$ cat config.mk
export PLATFORM = asap7
export DESIGN_NAME = cdb_issue_sched
export DESIGN_NICKNAME = d
export VERILOG_FILES = /design/src/rtl/cdb_issue_sched_pkg.sv /design/src/rtl/cdb_issue_sched_arb.sv /design/src/rtl/cdb_issue_sched.sv
export SDC_FILE = /design/constraint.sdc
export NUM_CORES = 1
export LEC_CHECK = 0
export CORE_MARGIN = 3
export CORE_UTILIZATION = 30
export CORNER = WC
export CTS_BUF_LIST = BUFx4_ASAP7_75t_R
export CTS_CLUSTER_DIAMETER = 8
export DETAILED_ROUTE_END_ITERATION = 6
export DONT_BUFFER_PORTS = 1
export PLACE_DENSITY = 0.46
export SETUP_SLACK_MARGIN = 30.0
export SYNTH_ARGS = -nofsm -noshare
export SYNTH_HDL_FRONTEND = slang
export SYNTH_HIERARCHICAL = 1
export SYNTH_MINIMUM_KEEP_SIZE = 0
export SYNTH_SLANG_ARGS = --single-unit
export TNS_END_PERCENT = 1
$ cat constraint.sdc
# times in ps, capacitances in fF
create_clock -name clk -period 268 [get_ports clk]
set_input_delay 13.4 -clock clk [delete_from_list [all_inputs] [get_ports clk]]
set_output_delay 13.4 -clock clk [all_outputs]
set_load 2 [all_outputs]
$ cat src/rtl/cdb_issue_sched_pkg.sv
// Shared constants for the CDB issue scheduler: result latencies, booking depth, owner codes.
package cobalt_issue_pkg;

  localparam int RESV_DEPTH = 8;
  localparam int MUL_LAT    = 4;
  localparam int DIV_LAT    = 7;
  localparam int DIV_CNT_W  = 3;

  typedef enum logic [1:0] {
    SRC_INT  = 2'd0,
    SRC_LDST = 2'd1,
    SRC_MUL  = 2'd2,
    SRC_DIV  = 2'd3
  } src_e;

endpackage

$ cat src/rtl/cdb_issue_sched_arb.sv
// Two-way int/ldst arbiter for the single slot-1 CDB booking.
// ISSUE_RR_EN selects round-robin (rr_last state); otherwise fixed int-over-ldst priority.
module issue_rr_arb (
`ifdef ISSUE_RR_EN
  input  logic clk,
  input  logic rst,
`endif
  input  logic en,
  input  logic req_int,
  input  logic req_ldst,
  output logic gnt_int,
  output logic gnt_ldst
);

`ifdef ISSUE_RR_EN
  // rr_last: 0 = int won last, 1 = ldst won last; the other side wins a tie
  logic rr_last;

  always_comb begin
    gnt_int  = 1'b0;
    gnt_ldst = 1'b0;
    if (en) begin
      if (req_int && req_ldst) begin
        gnt_int  = rr_last;
        gnt_ldst = !rr_last;
      end else begin
        gnt_int  = req_int;
        gnt_ldst = req_ldst;
      end
    end
  end

  always_ff @(posedge clk) begin
    if (rst) begin
      rr_last <= 1'b0;
    end else if (gnt_int || gnt_ldst) begin
      rr_last <= gnt_ldst;
    end
  end
`else
  assign gnt_int  = en && req_int;
  assign gnt_ldst = en && req_ldst && !req_int;
`endif

endmodule

$ cat src/rtl/cdb_issue_sched.sv
// Issue scheduler that books common-data-bus slots ahead of time for int/ldst/mul/div units.
// Optional macro ISSUE_RR_EN: round-robin int vs ldst tie-break instead of fixed int priority.
module cdb_issue_sched
  import cobalt_issue_pkg::*;
(
  input  logic       clk,
  input  logic       rst,
  input  logic       int_ready,
  input  logic       ldst_ready,
  input  logic       mul_ready,
  input  logic       div_ready,
  output logic       issue_int,
  output logic       issue_ldst,
  output logic       issue_mul,
  output logic       issue_div,
  output logic       cdb_src_valid,
  output logic [1:0] cdb_src,
  output logic       div_busy
);

  // resv[k]: CDB booked k cycles from now; own[k] is the owner of that booking.
  // Unbooked slots always hold owner 0, so own[0] reads 0 whenever the bus is idle.
  logic [RESV_DEPTH-1:0] resv;
  logic [RESV_DEPTH-1:0] resv_nxt;
  logic [1:0]            own     [RESV_DEPTH];
  logic [1:0]            own_nxt [RESV_DEPTH];
  logic [DIV_CNT_W-1:0]  div_cnt;
  logic                  lo_slot_free;

  assign lo_slot_free = !rst && !resv[1];
  assign issue_mul    = !rst && mul_ready && !resv[MUL_LAT];
  assign issue_div    = !rst && div_ready && !resv[DIV_LAT] && (div_cnt == '0);

  issue_rr_arb u_arb (
`ifdef ISSUE_RR_EN
    .clk      (clk),
    .rst      (rst),
`endif
    .en       (lo_slot_free),
    .req_int  (int_ready),
    .req_ldst (ldst_ready),
    .gnt_int  (issue_int),
    .gnt_ldst (issue_ldst)
  );

  // Next booking table: age every slot by one, then drop the new grants into their target slots
  always_comb begin
    resv_nxt = resv >> 1;
    for (int k = 0; k < RESV_DEPTH - 1; k++) begin
      own_nxt[k] = own[k+1];
    end
    own_nxt[RESV_DEPTH-1] = SRC_INT;
    if (issue_div) begin
      resv_nxt[DIV_LAT-1] = 1'b1;
      own_nxt[DIV_LAT-1]  = SRC_DIV;
    end
    if (issue_mul) begin
      resv_nxt[MUL_LAT-1] = 1'b1;
      own_nxt[MUL_LAT-1]  = SRC_MUL;
    end
    if (issue_int) begin
      resv_nxt[0] = 1'b1;
      own_nxt[0]  = SRC_INT;
    end
    if (issue_ldst) begin
      resv_nxt[0] = 1'b1;
      own_nxt[0]  = SRC_LDST;
    end
  end

  always_ff @(posedge clk) begin
    if (rst) begin
      resv    <= '0;
      own     <= '{default: '0};
      div_cnt <= '0;
    end else begin
      resv <= resv_nxt;
      own  <= own_nxt;
      if (issue_div) begin
        div_cnt <= DIV_CNT_W'(DIV_LAT - 1);
      end else if (div_cnt != '0) begin
        div_cnt <= div_cnt - DIV_CNT_W'(1);
      end
    end
  end

  assign cdb_src_valid = resv[0];
  assign cdb_src       = own[0];
  assign div_busy      = (div_cnt != '0);

endmodule

==> results of run 1 <==
==> cell type report <==
class                      instances  share of cell area, %
clock buffer                       4                   3.84
inverter                          10                   5.35
multi-input combinational         27                   27.3
sequential                        15                   41.2
tap                               36                   9.88
timing repair buffer              15                   12.5
==> cells by family after synthesis <==
logic type	Yosys count	synth area share [%]
AO/OA/AOI/OAI	8	10.6
flip-flops	15	52.8
AND/OR/NAND/NOR	19	21.5
buffers and inverters	15	15.1
==> critical path, delay by kind of cell (launching register included) <==
| family | cells | cell delay [ps] |
|---|---|---|
| buffers and inverters | 2 | 48 |
| DFF | 1 | 80 |
| and+or+nand+nor | 2 | 78 |
==> cell usage after synthesis <==
master,count
INVx2_ASAP7_75t_R,1
BUFx12f_ASAP7_75t_R,1
AND3x2_ASAP7_75t_R,1
AND5x1_ASAP7_75t_R,2
OA211x2_ASAP7_75t_R,2
INVx8_ASAP7_75t_R,1
AND2x2_ASAP7_75t_R,2
AOI21x1_ASAP7_75t_R,2
AND3x1_ASAP7_75t_R,2
DFFHQNx1_ASAP7_75t_R,15
BUFx6f_ASAP7_75t_R,2
OA21x2_ASAP7_75t_R,4
OR4x2_ASAP7_75t_R,1
INVx1_ASAP7_75t_R,8
NOR2x1_ASAP7_75t_R,10
BUFx2_ASAP7_75t_R,2
AND4x1_ASAP7_75t_R,1
==> sequential cells by signal (all words and copies together), names as in the netlist <==
signal,count
own,4
resv,6
div_cnt,3
cdb_src,2
==> cells in the final DEF, fill, tap and decap left out <==
cell type / count
BUFx4_ASAP7_75t_R: 4
OA211x2_ASAP7_75t_R: 2
INVx8_ASAP7_75t_R: 1
BUFx3_ASAP7_75t_R: 1
AND4x1_ASAP7_75t_R: 1
INVx1_ASAP7_75t_R: 7
BUFx2_ASAP7_75t_R: 11
AOI21x1_ASAP7_75t_R: 2
BUFx6f_ASAP7_75t_R: 3
OA21x2_ASAP7_75t_R: 4
AND3x1_ASAP7_75t_R: 1
INVx2_ASAP7_75t_R: 2
AND2x4_ASAP7_75t_R: 1
AND2x2_ASAP7_75t_R: 1
AND3x2_ASAP7_75t_R: 2
AND5x2_ASAP7_75t_R: 1
AND5x1_ASAP7_75t_R: 1
NOR2x1_ASAP7_75t_R: 10
DFFHQNx1_ASAP7_75t_R: 15
OR4x2_ASAP7_75t_R: 1
==> report_power, final <==
| part | switching, mW | internal [mW] | total, mW |
|---|---|---|---|
| logic | 0.00676 | 0.00850 | 0.0153 |
| clock network | 0.0155 | 0.0209 | 0.0364 |
| registers | 0.00333 | 0.0560 | 0.0593 |
| total | 0.0256 | 0.0854 | 0.111 |
==> metrics by stage <==
| step | std cells | setup TNS [ps] |
|---|---|---|
| after floorplan | 57 | -4.74 |
| after global placement | 92 | 0 |
| after detailed placement | 92 | 0 |
| after CTS | 106 | -71.0 |
| after global routing | 107 | -103 |
| final | 107 | -64.9 |
==> what timing repair did <==
item                                    4_1_cts  5_1_grt
hold buffers                                  8        1
endpoints found under the setup margin        7        9
cloned                                        0        0
setup buffers                                 2        0
hold endpoints to repair                     15        1
pin swaps                                     5        3
resized for setup                            10        1
==> final timing paths <==
path                 from         end  slack, ps  depth (start not counted)
setup / recovery  resv[1]  issue_ldst        -21                          4
hold / removal        rst     resv[0]        0.6                          3
setup reg to reg  resv[1]  cdb_src[1]         -3                          5
hold reg to reg   resv[5]     resv[4]         72                          1
==> routing by layer <==
layer,share of wire [%],up-vias
M5,4.3,0
M1,-,206
M4,18,9
M2,38,233
M6,0,0
M7,0,-
M3,38,17
==> impl_results.rst, run 1 <==
.. list-table::
   :header-rows: 1

   * - Metric
     - Value
   * - Worst min path class
     - in -> reg
   * - Mean number of vias per cell
     - 4.35
   * - Final setup skew
     - 2.58 ps
   * - Arr. time, crit path
     - 276 ps
   * - Share of cells above drive strength 1
     - 47.9%
   * - Part of the cycle the worst path needs
     - 108%
   * - Final antenna diode count
     - 0
   * - Die outline area
     - 127 µm²
   * - Failing checks
     - setup timing
   * - Max Root-Sink Buffers
     - 2
   * - Post-synthesis to final-layout area growth
     - 28.4%
   * - Core region area
     - 25.2 µm²
   * - M3 wirelength from detailed routing
     - 53 µm
   * - Post-route total power
     - 111 µW
   * - Num CTS Buffers
     - 3
   * - Clock period minus final worst setup slack
     - 289 ps
   * - Post-Syn Instances
     - 57
   * - Maximum number of pins on one net before global-route repair
     - 10
   * - Gr usage total
     - 1.48%
   * - M4 WL
     - 25 µm
   * - Most prevalent standard cell on the critical path
     - BUFx6f_ASAP7_75t_R
   * - List of cells traversed by the critical path
     - AND2x2 -> AND3x2 -> BUFx6f -> BUFx6f
   * - Final-stage net count
     - 78
   * - H-tree levels
     - 1
   * - Mapped Area
     - 8.28 µm²
   * - First-iteration detailed-routing DRC count
     - 1
   * - TritonCTS clock tree
     - done
   * - WHS
     - 0.643 ps
   * - Startpoint kind of the worst setup timing path
     - flop
   * - Count of vias placed by the detailed router
     - 465
   * - Clock Tree Root
     - BUFx4_ASAP7_75t_R
   * - Worst-path fanout max
     - 2
   * - FF/Latch Area
     - 4.37 µm²
   * - IO buf count
     - 0
   * - Worst Setup End Kind
     - output pin
   * - Max-slew violation count
     - 0
   * - Net Count, Synth
     - 63
   * - Slowest library cell on the worst path
     - DFFHQNx1_ASAP7_75t_R
   * - Final HPWL DP
     - 106 µm
   * - CP max stage delay
     - 80 ps
   * - Latest clock arrival within the worst-skew pair
     - 70 ps
   * - M2 Routed Length
     - 53 µm
   * - Post-synthesis sequential element count
     - 15
   * - Detailed Route WL
     - 138 µm
   * - Biggest area contributors in the synthesized netlist
     - DFFHQNx1_ASAP7_75t_R (53%), NOR2x1_ASAP7_75t_R (11%), OA21x2_ASAP7_75t_R (4.9%)
   * - Critical setup path kind
     - reg -> out
   * - Die boundary height
     - 11.3 µm
   * - Highest achievable clock rate
     - 3460 MHz
   * - Average size of a mapped cell
     - 0.145 µm²
   * - Via count of the first global-routing pass
     - 443
   * - Area occupied by multi-input gates
     - 2.90 µm²
   * - Power density cells
     - 10500 mW/mm²
   * - Global-route wire length before repair
     - 221 µm
   * - Final core area utilization
     - 42.2%
   * - Detailed-routing iteration count for the pre-antenna-repair pass
     - 2
   * - Row count
     - 18
   * - Post-synth top area cell
     - DFFHQNx1_ASAP7_75t_R
   * - Most used routing layer in global routing
     - M2
   * - Warnings, synthesis
     - 33
   * - Clock transition at the registers of the reported paths
     - 27 ps
   * - Residual DRC
     - 0
   * - Leakage power figure
     - 123 nW
   * - Total count of hold-check failures in the final report
     - 0
   * - Max rail drop VDD
     - 0.00391 V
   * - Number of different library cells in the post-synthesis netlist
     - 17
   * - Slew at the pin closest to its max-slew limit
     - 109 ps
   * - Max transition margin
     - 65.9%
   * - M3 Usage GRT
     - 2.19%
   * - Setup repair after global routing missed its margin
     - yes
   * - I/O pins
     - 14
   * - Global-route congestion overflow total
     - 0
   * - Area of all placed cells without fillers
     - 10.6 µm²
   * - Data required, critical path
     - 255 ps
   * - Detail-routed net length per standard cell
     - 1.29 µm
   * - Sink count of the clock tree
     - 15
   * - Max cap viols
     - 0
   * - Initial standard-cell utilization of the core
     - 32.9%
   * - Width of the die
     - 11.3 µm
   * - Global Route M4 Usage
     - 1.72%
   * - Portion of the post-synthesis area used by sequential elements
     - 52.8%
   * - PnR worst setup slack
     - -21.1 ps
   * - Cell area after placement
     - 8.98 µm²
   * - Routability Congestion
     - 0.454
   * - Status
     - finished, violations left
   * - Setup violators final
     - 5
   * - M2 usage in global routing
     - 2.88%
   * - ANT nets after route
     - 0
   * - Share of the synthesized area in the top cell type
     - 52.8%
   * - Pre-CTS worst setup slack
     - 14.6 ps
   * - Filler cell count in the final layout
     - 130
Note: power is estimated with default switching activity, not from simulation.
==> run 2: changes to the inputs <==
Settings changed: CAP_MARGIN set to 10, SYNTH_HIERARCHICAL 1 to not set, SYNTH_MINIMUM_KEEP_SIZE 0 to not set.
==> impl_results.rst, run 2 <==
.. list-table::
   :header-rows: 1

   * - Metric
     - Value
   * - Final-stage net count
     - 80 (+2.6%)
   * - Slowest library cell on the worst path
     - DFFHQNx1_ASAP7_75t_R
   * - Worst Setup End Kind
     - output pin
   * - Num CTS Buffers
     - 3 (unchanged)
   * - Compound-gate portion of the synthesized area
     - 11.4% (+0.87 points)
   * - Maximum number of pins on one net before global-route repair
     - 12 (+2)
   * - Die boundary height
     - 11.2 µm (-0.71%)
   * - TNS Setup
     - 0 ps (+64.9 ps)
   * - Warnings, synthesis
     - 1 (-97%)
   * - Post-synthesis to final-layout area growth
     - 28.7%
   * - Post-synthesis sequential element count
     - 15 (unchanged)
   * - Final antenna diode count
     - 0 (unchanged)
   * - Gr usage total
     - 1.48% (about the same)
   * - Adder-cell area share of the yosys netlist
     - 0% (unchanged)
   * - Post-route total power
     - 108 µW (-2.6%)
   * - Post-Syn Instances
     - 57 (unchanged)
   * - Sink count of the clock tree
     - 15 (unchanged)
   * - List of cells traversed by the critical path
     - AND5x2
   * - Leakage power figure
     - 105 nW (-15%)
   * - M2 Routed Length
     - 54 µm (+1.9%)
   * - Share of cells above drive strength 1
     - 42.5% (-5.4 points)
   * - Startpoint kind of the worst setup timing path
     - flop
   * - Detailed Route WL
     - 142 µm (+2.9%)
   * - Xor/xnor cell area share of the yosys netlist
     - 0% (unchanged)
   * - Power density cells
     - 10500 mW/mm² (+0.19%)
   * - Total count of hold-check failures in the final report
     - 0 (unchanged)
   * - Slew at the pin closest to its max-slew limit
     - 90.4 ps (-18.9 ps)
   * - Die outline area
     - 125 µm² (-1.4%)
   * - Global-route congestion overflow total
     - 0 (unchanged)
   * - Max rail drop VDD
     - 0.00316 V (-19%)
   * - M3 wirelength from detailed routing
     - 50 µm (-5.7%)
   * - Worst-path fanout max
     - 4 (+2)
   * - Routability Congestion
     - 0.458 (+0.93%)
   * - Detail-routed net length per standard cell
     - 1.30 µm (+1.0%)
   * - Post-synth top area cell
     - DFFHQNx1_ASAP7_75t_R
   * - Average size of a mapped cell
     - 0.141 µm² (-3.0%)
   * - Dominant synthesized flop cell
     - DFFHQNx1_ASAP7_75t_R
   * - Largest delay share family, worst path
     - flip-flops
   * - Residual DRC
     - 0 (unchanged)
   * - Mapped Area
     - 8.03 µm² (-3.0%)
   * - Most frequent cells in the layout
     - BUFx2_ASAP7_75t_R (18), DFFHQNx1_ASAP7_75t_R (15), NOR2x1_ASAP7_75t_R (10)
   * - First-iteration detailed-routing DRC count
     - 14 (+13)
   * - Simple-Gate Fraction of Synth Area
     - 20.9% (-0.61 points)
   * - Net Count, Synth
     - 63 (unchanged)
   * - CP max stage delay
     - 99 ps (+19 ps)
   * - Most frequently used cell type in the post-synthesis netlist
     - DFFHQNx1_ASAP7_75t_R
   * - Max transition margin
     - 71.8% (+5.9 points)
   * - Highest achievable clock rate
     - 3940 MHz (+14%)
   * - Combinational family with the most area after synthesis
     - simple AND/OR/NAND/NOR gates
   * - Clock Tree Root
     - BUFx4_ASAP7_75t_R
   * - IO buf count
     - 0 (unchanged)
   * - Max-slew violation count
     - 0 (unchanged)
   * - Final setup skew
     - 3.61 ps (+1.03 ps)
   * - Core region area
     - 24.9 µm² (-1.0%)
   * - ANT nets after route
     - 0 (unchanged)
   * - Critical setup path kind
     - reg -> out
   * - Async SR Flop Fraction
     - 0% (unchanged)
   * - Uppermost layer routed
     - M5
   * - H-tree levels
     - 1 (unchanged)
   * - Biggest area contributors in the synthesized netlist
     - DFFHQNx1_ASAP7_75t_R (54%), NOR2x1_ASAP7_75t_R (11%), INVx1_ASAP7_75t_R (4.4%)
   * - Number of flip-flops in the largest register
     - 6 (unchanged)
   * - Via count of the first global-routing pass
     - 461 (+4.1%)
   * - Number of different library cells in the post-synthesis netlist
     - 16 (-1)
   * - Portion of the post-synthesis area used by sequential elements
     - 54.4% (+1.6 points)
   * - Register with the most flip-flops
     - own
   * - Leading cell types by count after synthesis
     - DFFHQNx1_ASAP7_75t_R (15), NOR2x1_ASAP7_75t_R (10), INVx1_ASAP7_75t_R (8)
   * - Data required, critical path
     - 255 ps (about the same)
   * - Leading cell type in the layout, fill and taps excluded
     - BUFx2_ASAP7_75t_R
   * - Largest registers ranked by flip-flop count
     - own: 6 flops, resv: 4 flops, div_cnt: 3 flops
   * - Setup violators final
     - 0 (-5)
   * - Final HPWL DP
     - 100 µm (-5.6%)
   * - Count of vias placed by the detailed router
     - 488 (+4.9%)
   * - Detailed-routing iteration count for the pre-antenna-repair pass
     - 2 (unchanged)
   * - Part of the cycle the worst path needs
     - 94.7% (-13 points)
   * - Cell Count, Final, Fillers Out
     - 109 (+1.9%)
   * - Setup repair after global routing missed its margin
     - yes
   * - Clock period minus final worst setup slack
     - 254 ps (-35.3 ps)
   * - Share of the synthesized area in the top cell type
     - 54.4% (+1.6 points)
   * - Initial standard-cell utilization of the core
     - 32.2% (-0.65 points)
   * - Count of placed standard cells including taps
     - 87 (-5.4%)
   * - Status
     - completed
   * - Mean number of vias per cell
     - 4.48 (+3.0%)
   * - M4 WL
     - 24 µm (-4.0%)
   * - Row count
     - 18 (unchanged)
   * - Latest clock arrival within the worst-skew pair
     - 71 ps (+2 ps)
   * - Max Root-Sink Buffers
     - 2 (unchanged)
   * - Max cap viols
     - 0 (unchanged)
   * - Worst min path class
     - in -> reg
   * - Arr. time, crit path
     - 240 ps (-35 ps)
   * - Buffers and inverters on the worst path
     - 0 (-2)
   * - Width of the die
     - 11.2 µm (-0.71%)
   * - TritonCTS clock tree
     - done
   * - Global-route wire length before repair
     - 216 µm (-2.3%)
   * - Clock transition at the registers of the reported paths
     - 30 ps (+3 ps)
   * - I/O pins
     - 14 (unchanged)
-- run 2: path summary, 6_finish.rpt --
| check | slack, ps | start | endpoint | depth (start not counted) |
|---|---|---|---|---|
| worst max-delay path | 14 | div_cnt[1] | issue_div | 1 |
| worst min-delay path | 2 | mul_ready | own[9] | 3 |
| worst max register to register | 24 | div_cnt[1] | div_cnt[2] | 3 |
| worst min register to register | 68 | own[11] | resv[1] | 1 |
-- run 2: logic make-up after synthesis --
logic type | after synthesis
AND/OR/NAND/NOR | 18
buffers and inverters | 16
flip-flops | 15
AO/OA/AOI/OAI | 8
-- run 2: where the power goes --
| group | leakage [nW] | switching, mW | internal (mW) |
|---|---|---|---|
| sequential | 40.3 | 0.00214 | 0.0559 |
| combinational | 59.3 | 0.00794 | 0.00881 |
| clock | 5.66 | 0.0168 | 0.0165 |
-- run 2: per-stage QoR --
stage	hold slack [ps]	utilization, %	area (µm²)	setup WS, ps
after floorplan	24.1	-	8.03	48.2
after global placement	7.68	34.0	8.49	37.1
after detailed placement	7.71	34.0	8.49	38.4
after CTS	1.12	41.2	10.3	14.9
after global routing	0.810	41.5	10.3	6.90
final	1.93	41.5	10.3	14.2
-- run 2: metal layers --
layer / up-vias / global-route usage, %
M7: - / 0
M6: 0 / 0
M5: 0 / 1.17
M4: 9 / 1.67
M3: 27 / 2.07
M2: 241 / 2.62
M1: 211 / -
-- run 2: area by class of cell --
cell class | count | area, µm²
fillers | 118 | 14.6
flip-flops and latches | 15 | 4.37
multi-input cells | 26 | 2.77
repair buffers | 18 | 1.31
well taps | 36 | 1.05
inverters | 10 | 0.467
clock buffers | 3 | 0.306
clock inverters | 1 | 0.0583
-- run 2: repair_timing --
action,CTS,global route
pin swaps,0,0
hold endpoints to repair,15,0
setup endpoints to repair,5,7
hold buffers,10,0
setup buffers,7,1
resized for setup,1,0
==> run 3: changes to the inputs <==
Settings changed: PLACE_DENSITY 0.46 to 0.44.
Clock period 268 ps to 310 ps, I/O delays scaled along.
==> impl_results.rst, run 3 (synthesis results as in run 2) <==
.. list-table::
   :header-rows: 1

   * - Metric
     - Value
   * - Worst reg2reg startpoint
     - resv[1]
   * - Count of vias placed by the detailed router
     - 473 (-3.1%)
   * - Cell Count, Final, Fillers Out
     - 106 (-2.8%)
   * - Clock period minus final worst setup slack
     - 270 ps
   * - Worst min path class
     - in -> reg
   * - Internal reg-to-reg setup slack
     - 56 ps (+32 ps)
   * - Most used routing layer in global routing
     - M2
   * - Max cap viols
     - 0 (unchanged)
   * - Depth of the worst hold-timing path
     - 2 (-1)
   * - Buffers and inverters on the worst path
     - 0 (unchanged)
   * - Clock transition at the registers of the reported paths
     - 27 ps (-3 ps)
   * - TritonCTS clock tree
     - done
   * - Setup repair after global routing missed its margin
     - no
   * - Sink count of the clock tree
     - 15 (unchanged)
   * - M2 Routed Length
     - 54 µm (unchanged)
   * - Cell area after placement
     - 8.49 µm² (unchanged)
   * - Max-slew violation count
     - 0 (unchanged)
   * - Startpoint kind of the worst setup timing path
     - flop
   * - Mean number of vias per cell
     - 4.46 (-0.33%)
   * - Global Route M4 Usage
     - 1.67% (unchanged)
   * - Latest clock arrival within the worst-skew pair
     - 70 ps (-2 ps)
   * - IO buf count
     - 0 (unchanged)
   * - Leakage power figure
     - 103 nW (-2.2%)
   * - Critical setup path kind
     - reg -> out
   * - H-tree levels
     - 1 (unchanged)
   * - Post-synthesis to final-layout area growth
     - 24.3%
   * - Total count of hold-check failures in the final report
     - 0 (unchanged)
   * - Max rail drop VDD
     - 0.00550 V (+74%)
   * - Die boundary height
     - 11.2 µm (unchanged)
   * - Detail-routed net length per standard cell
     - 1.33 µm (+2.1%)
   * - Final setup skew
     - 2.54 ps (-1.07 ps)
   * - Width of the die
     - 11.2 µm (unchanged)
   * - Final HPWL DP
     - 97.9 µm (-2.1%)
   * - Global-route wire length before repair
     - 218 µm (+0.93%)
   * - Worst-case hold path end point
     - div_cnt[1]
   * - Part of the cycle the worst path needs
     - 87.2%
   * - Most frequent cells in the layout
     - DFFHQNx1_ASAP7_75t_R (15), BUFx2_ASAP7_75t_R (15), NOR2x1_ASAP7_75t_R (10)
   * - Die outline area
     - 125 µm² (unchanged)
   * - Register with the most flip-flops
     - own
   * - Max Root-Sink Buffers
     - 2 (unchanged)
   * - Maximum number of pins on one net before global-route repair
     - 12 (unchanged)
   * - Routability Congestion
     - 0.458 (about the same)
   * - Largest delay share family, worst path
     - flip-flops
   * - Clock Tree Root
     - BUFx4_ASAP7_75t_R
   * - Initial standard-cell utilization of the core
     - 32.2% (unchanged)
   * - Core region area
     - 24.9 µm² (unchanged)
   * - Detailed Route WL
     - 141 µm (-0.70%)
   * - Via count of the first global-routing pass
     - 473 (+2.6%)
   * - Global-route congestion overflow total
     - 0 (unchanged)
   * - FF/Latch Area
     - 4.37 µm² (unchanged)
   * - Arr. time, crit path
     - 255 ps (+14 ps)
   * - Row count
     - 18 (unchanged)
   * - Area occupied by multi-input gates
     - 2.60 µm² (-6.3%)
   * - I/O pins
     - 14 (unchanged)
   * - List of cells traversed by the critical path
     - AND4x1
   * - Worst Setup End Kind
     - output pin
   * - Count of placed standard cells including taps
     - 87 (unchanged)
   * - Max transition margin
     - 71.6% (-0.13 points)
   * - M3 wirelength from detailed routing
     - 53 µm (+6.0%)
   * - Filler cell count in the final layout
     - 131 (+11%)
   * - Number of flip-flops in the largest register
     - 6 (unchanged)
   * - Slowest library cell on the worst path
     - DFFHQNx1_ASAP7_75t_R
   * - Highest achievable clock rate
     - 3700 MHz
   * - Gr usage total
     - 1.49% (+0.011 points)
   * - ANT nets after route
     - 0 (unchanged)
   * - Final-stage net count
     - 77 (-3.8%)
   * - Slew at the pin closest to its max-slew limit
     - 90.8 ps (+0.408 ps)
   * - Worst flop-to-flop path endpoint
     - cdb_src[0]
   * - Cell count of the worst reg-to-reg path
     - 5 (+2)
   * - Status
     - completed
   * - Setup violators final
     - 0 (unchanged)
   * - Worst-path fanout max
     - 6 (+2)
   * - Share of cells above drive strength 1
     - 38.6% (-3.9 points)
   * - CP max stage delay
     - 111 ps (+12 ps)
   * - Residual DRC
     - 0 (unchanged)
   * - Data required, critical path
     - 295 ps (+40 ps)
   * - Largest registers ranked by flip-flop count
     - own: 6 flops, resv: 4 flops, div_cnt: 3 flops
   * - M4 WL
     - 18 µm (-25%)
   * - Final antenna diode count
     - 0 (unchanged)
   * - First-iteration detailed-routing DRC count
     - 5 (-9)
   * - M3 Usage GRT
     - 2.36% (+0.29 points)
   * - Area of all placed cells without fillers
     - 9.99 µm² (-3.4%)
   * - Num CTS Buffers
     - 3 (unchanged)
   * - TNS Setup
     - 0 ps (unchanged)
   * - Power density cells
     - 9510 mW/mm² (-9.2%)
   * - M2 usage in global routing
     - 2.51% (-0.11 points)
   * - Detailed-routing iteration count for the pre-antenna-repair pass
     - 2 (unchanged)
   * - Hold path startpoint
     - div_ready
[run 3: changes by cell type in the layout (fill, tap and decap cells not counted), sizes merged]
cell / delta
INV: -1
BUF: -2
[run 3: cell type report]
| type | count | share of cell area (%) |
|---|---|---|
| Timing Repair Buffer | 15 | 10.9 |
| Sequential cell | 15 | 43.8 |
| Clock buffer | 4 | 4.09 |
| Inverter | 10 | 4.67 |
| Multi-Input combinational cell | 26 | 26.0 |
| Tap cell | 36 | 10.5 |
[run 3: metal layers]
metal  vias to the layer above  part of all wire (%)
M1                         205                     -
M2                         240                    38
M3                          20                    38
M4                           8                    13
M5                           0                    11
M6                           0                     0
M7                           -                     0
[run 3: worst max-delay path by stage]
stage                    start          to  slack (ps)  cells after the start
floorplan           div_cnt[2]  div_cnt[1]          90                      3
global placement    div_cnt[0]  div_cnt[2]          78                      2
detailed placement  div_cnt[0]  div_cnt[2]          80                      2
CTS                 div_cnt[2]   issue_div          35                      1
global route           resv[1]  issue_ldst          33                      1
finish                 resv[1]  issue_ldst          40                      1
[run 3: repair_timing]
action	CTS	global route
setup buffers	3	1
gates resized for setup	0	0
setup endpoints to repair	1	1
hold endpoints to repair	15	0
hold buffers	11	0
pin swaps	0	0
[run 3: power by group]
part           switching [mW]  internal [mW]  total, mW  leakage (nW)
sequential            0.00173         0.0484     0.0501          40.3
clock                  0.0133         0.0181     0.0313          6.60
combinational         0.00649        0.00695     0.0135          56.0
total                  0.0215         0.0734     0.0950           103
[run 3: stage by stage]
stage | setup slack, ps | utilization [%] | power (mW) | hold slack [ps]
after global routing | 32.7 | 40.1 | 0.0980 | 0.463
after global placement | 78.3 | 34.0 | 0.0611 | 9.73
after floorplan | 90.2 | - | 0.0631 | 26.2
after CTS | 34.9 | 39.8 | 0.0955 | 1.44
final | 39.8 | 40.1 | 0.0950 | 2.47
after detailed placement | 79.8 | 34.0 | 0.0611 | 9.98
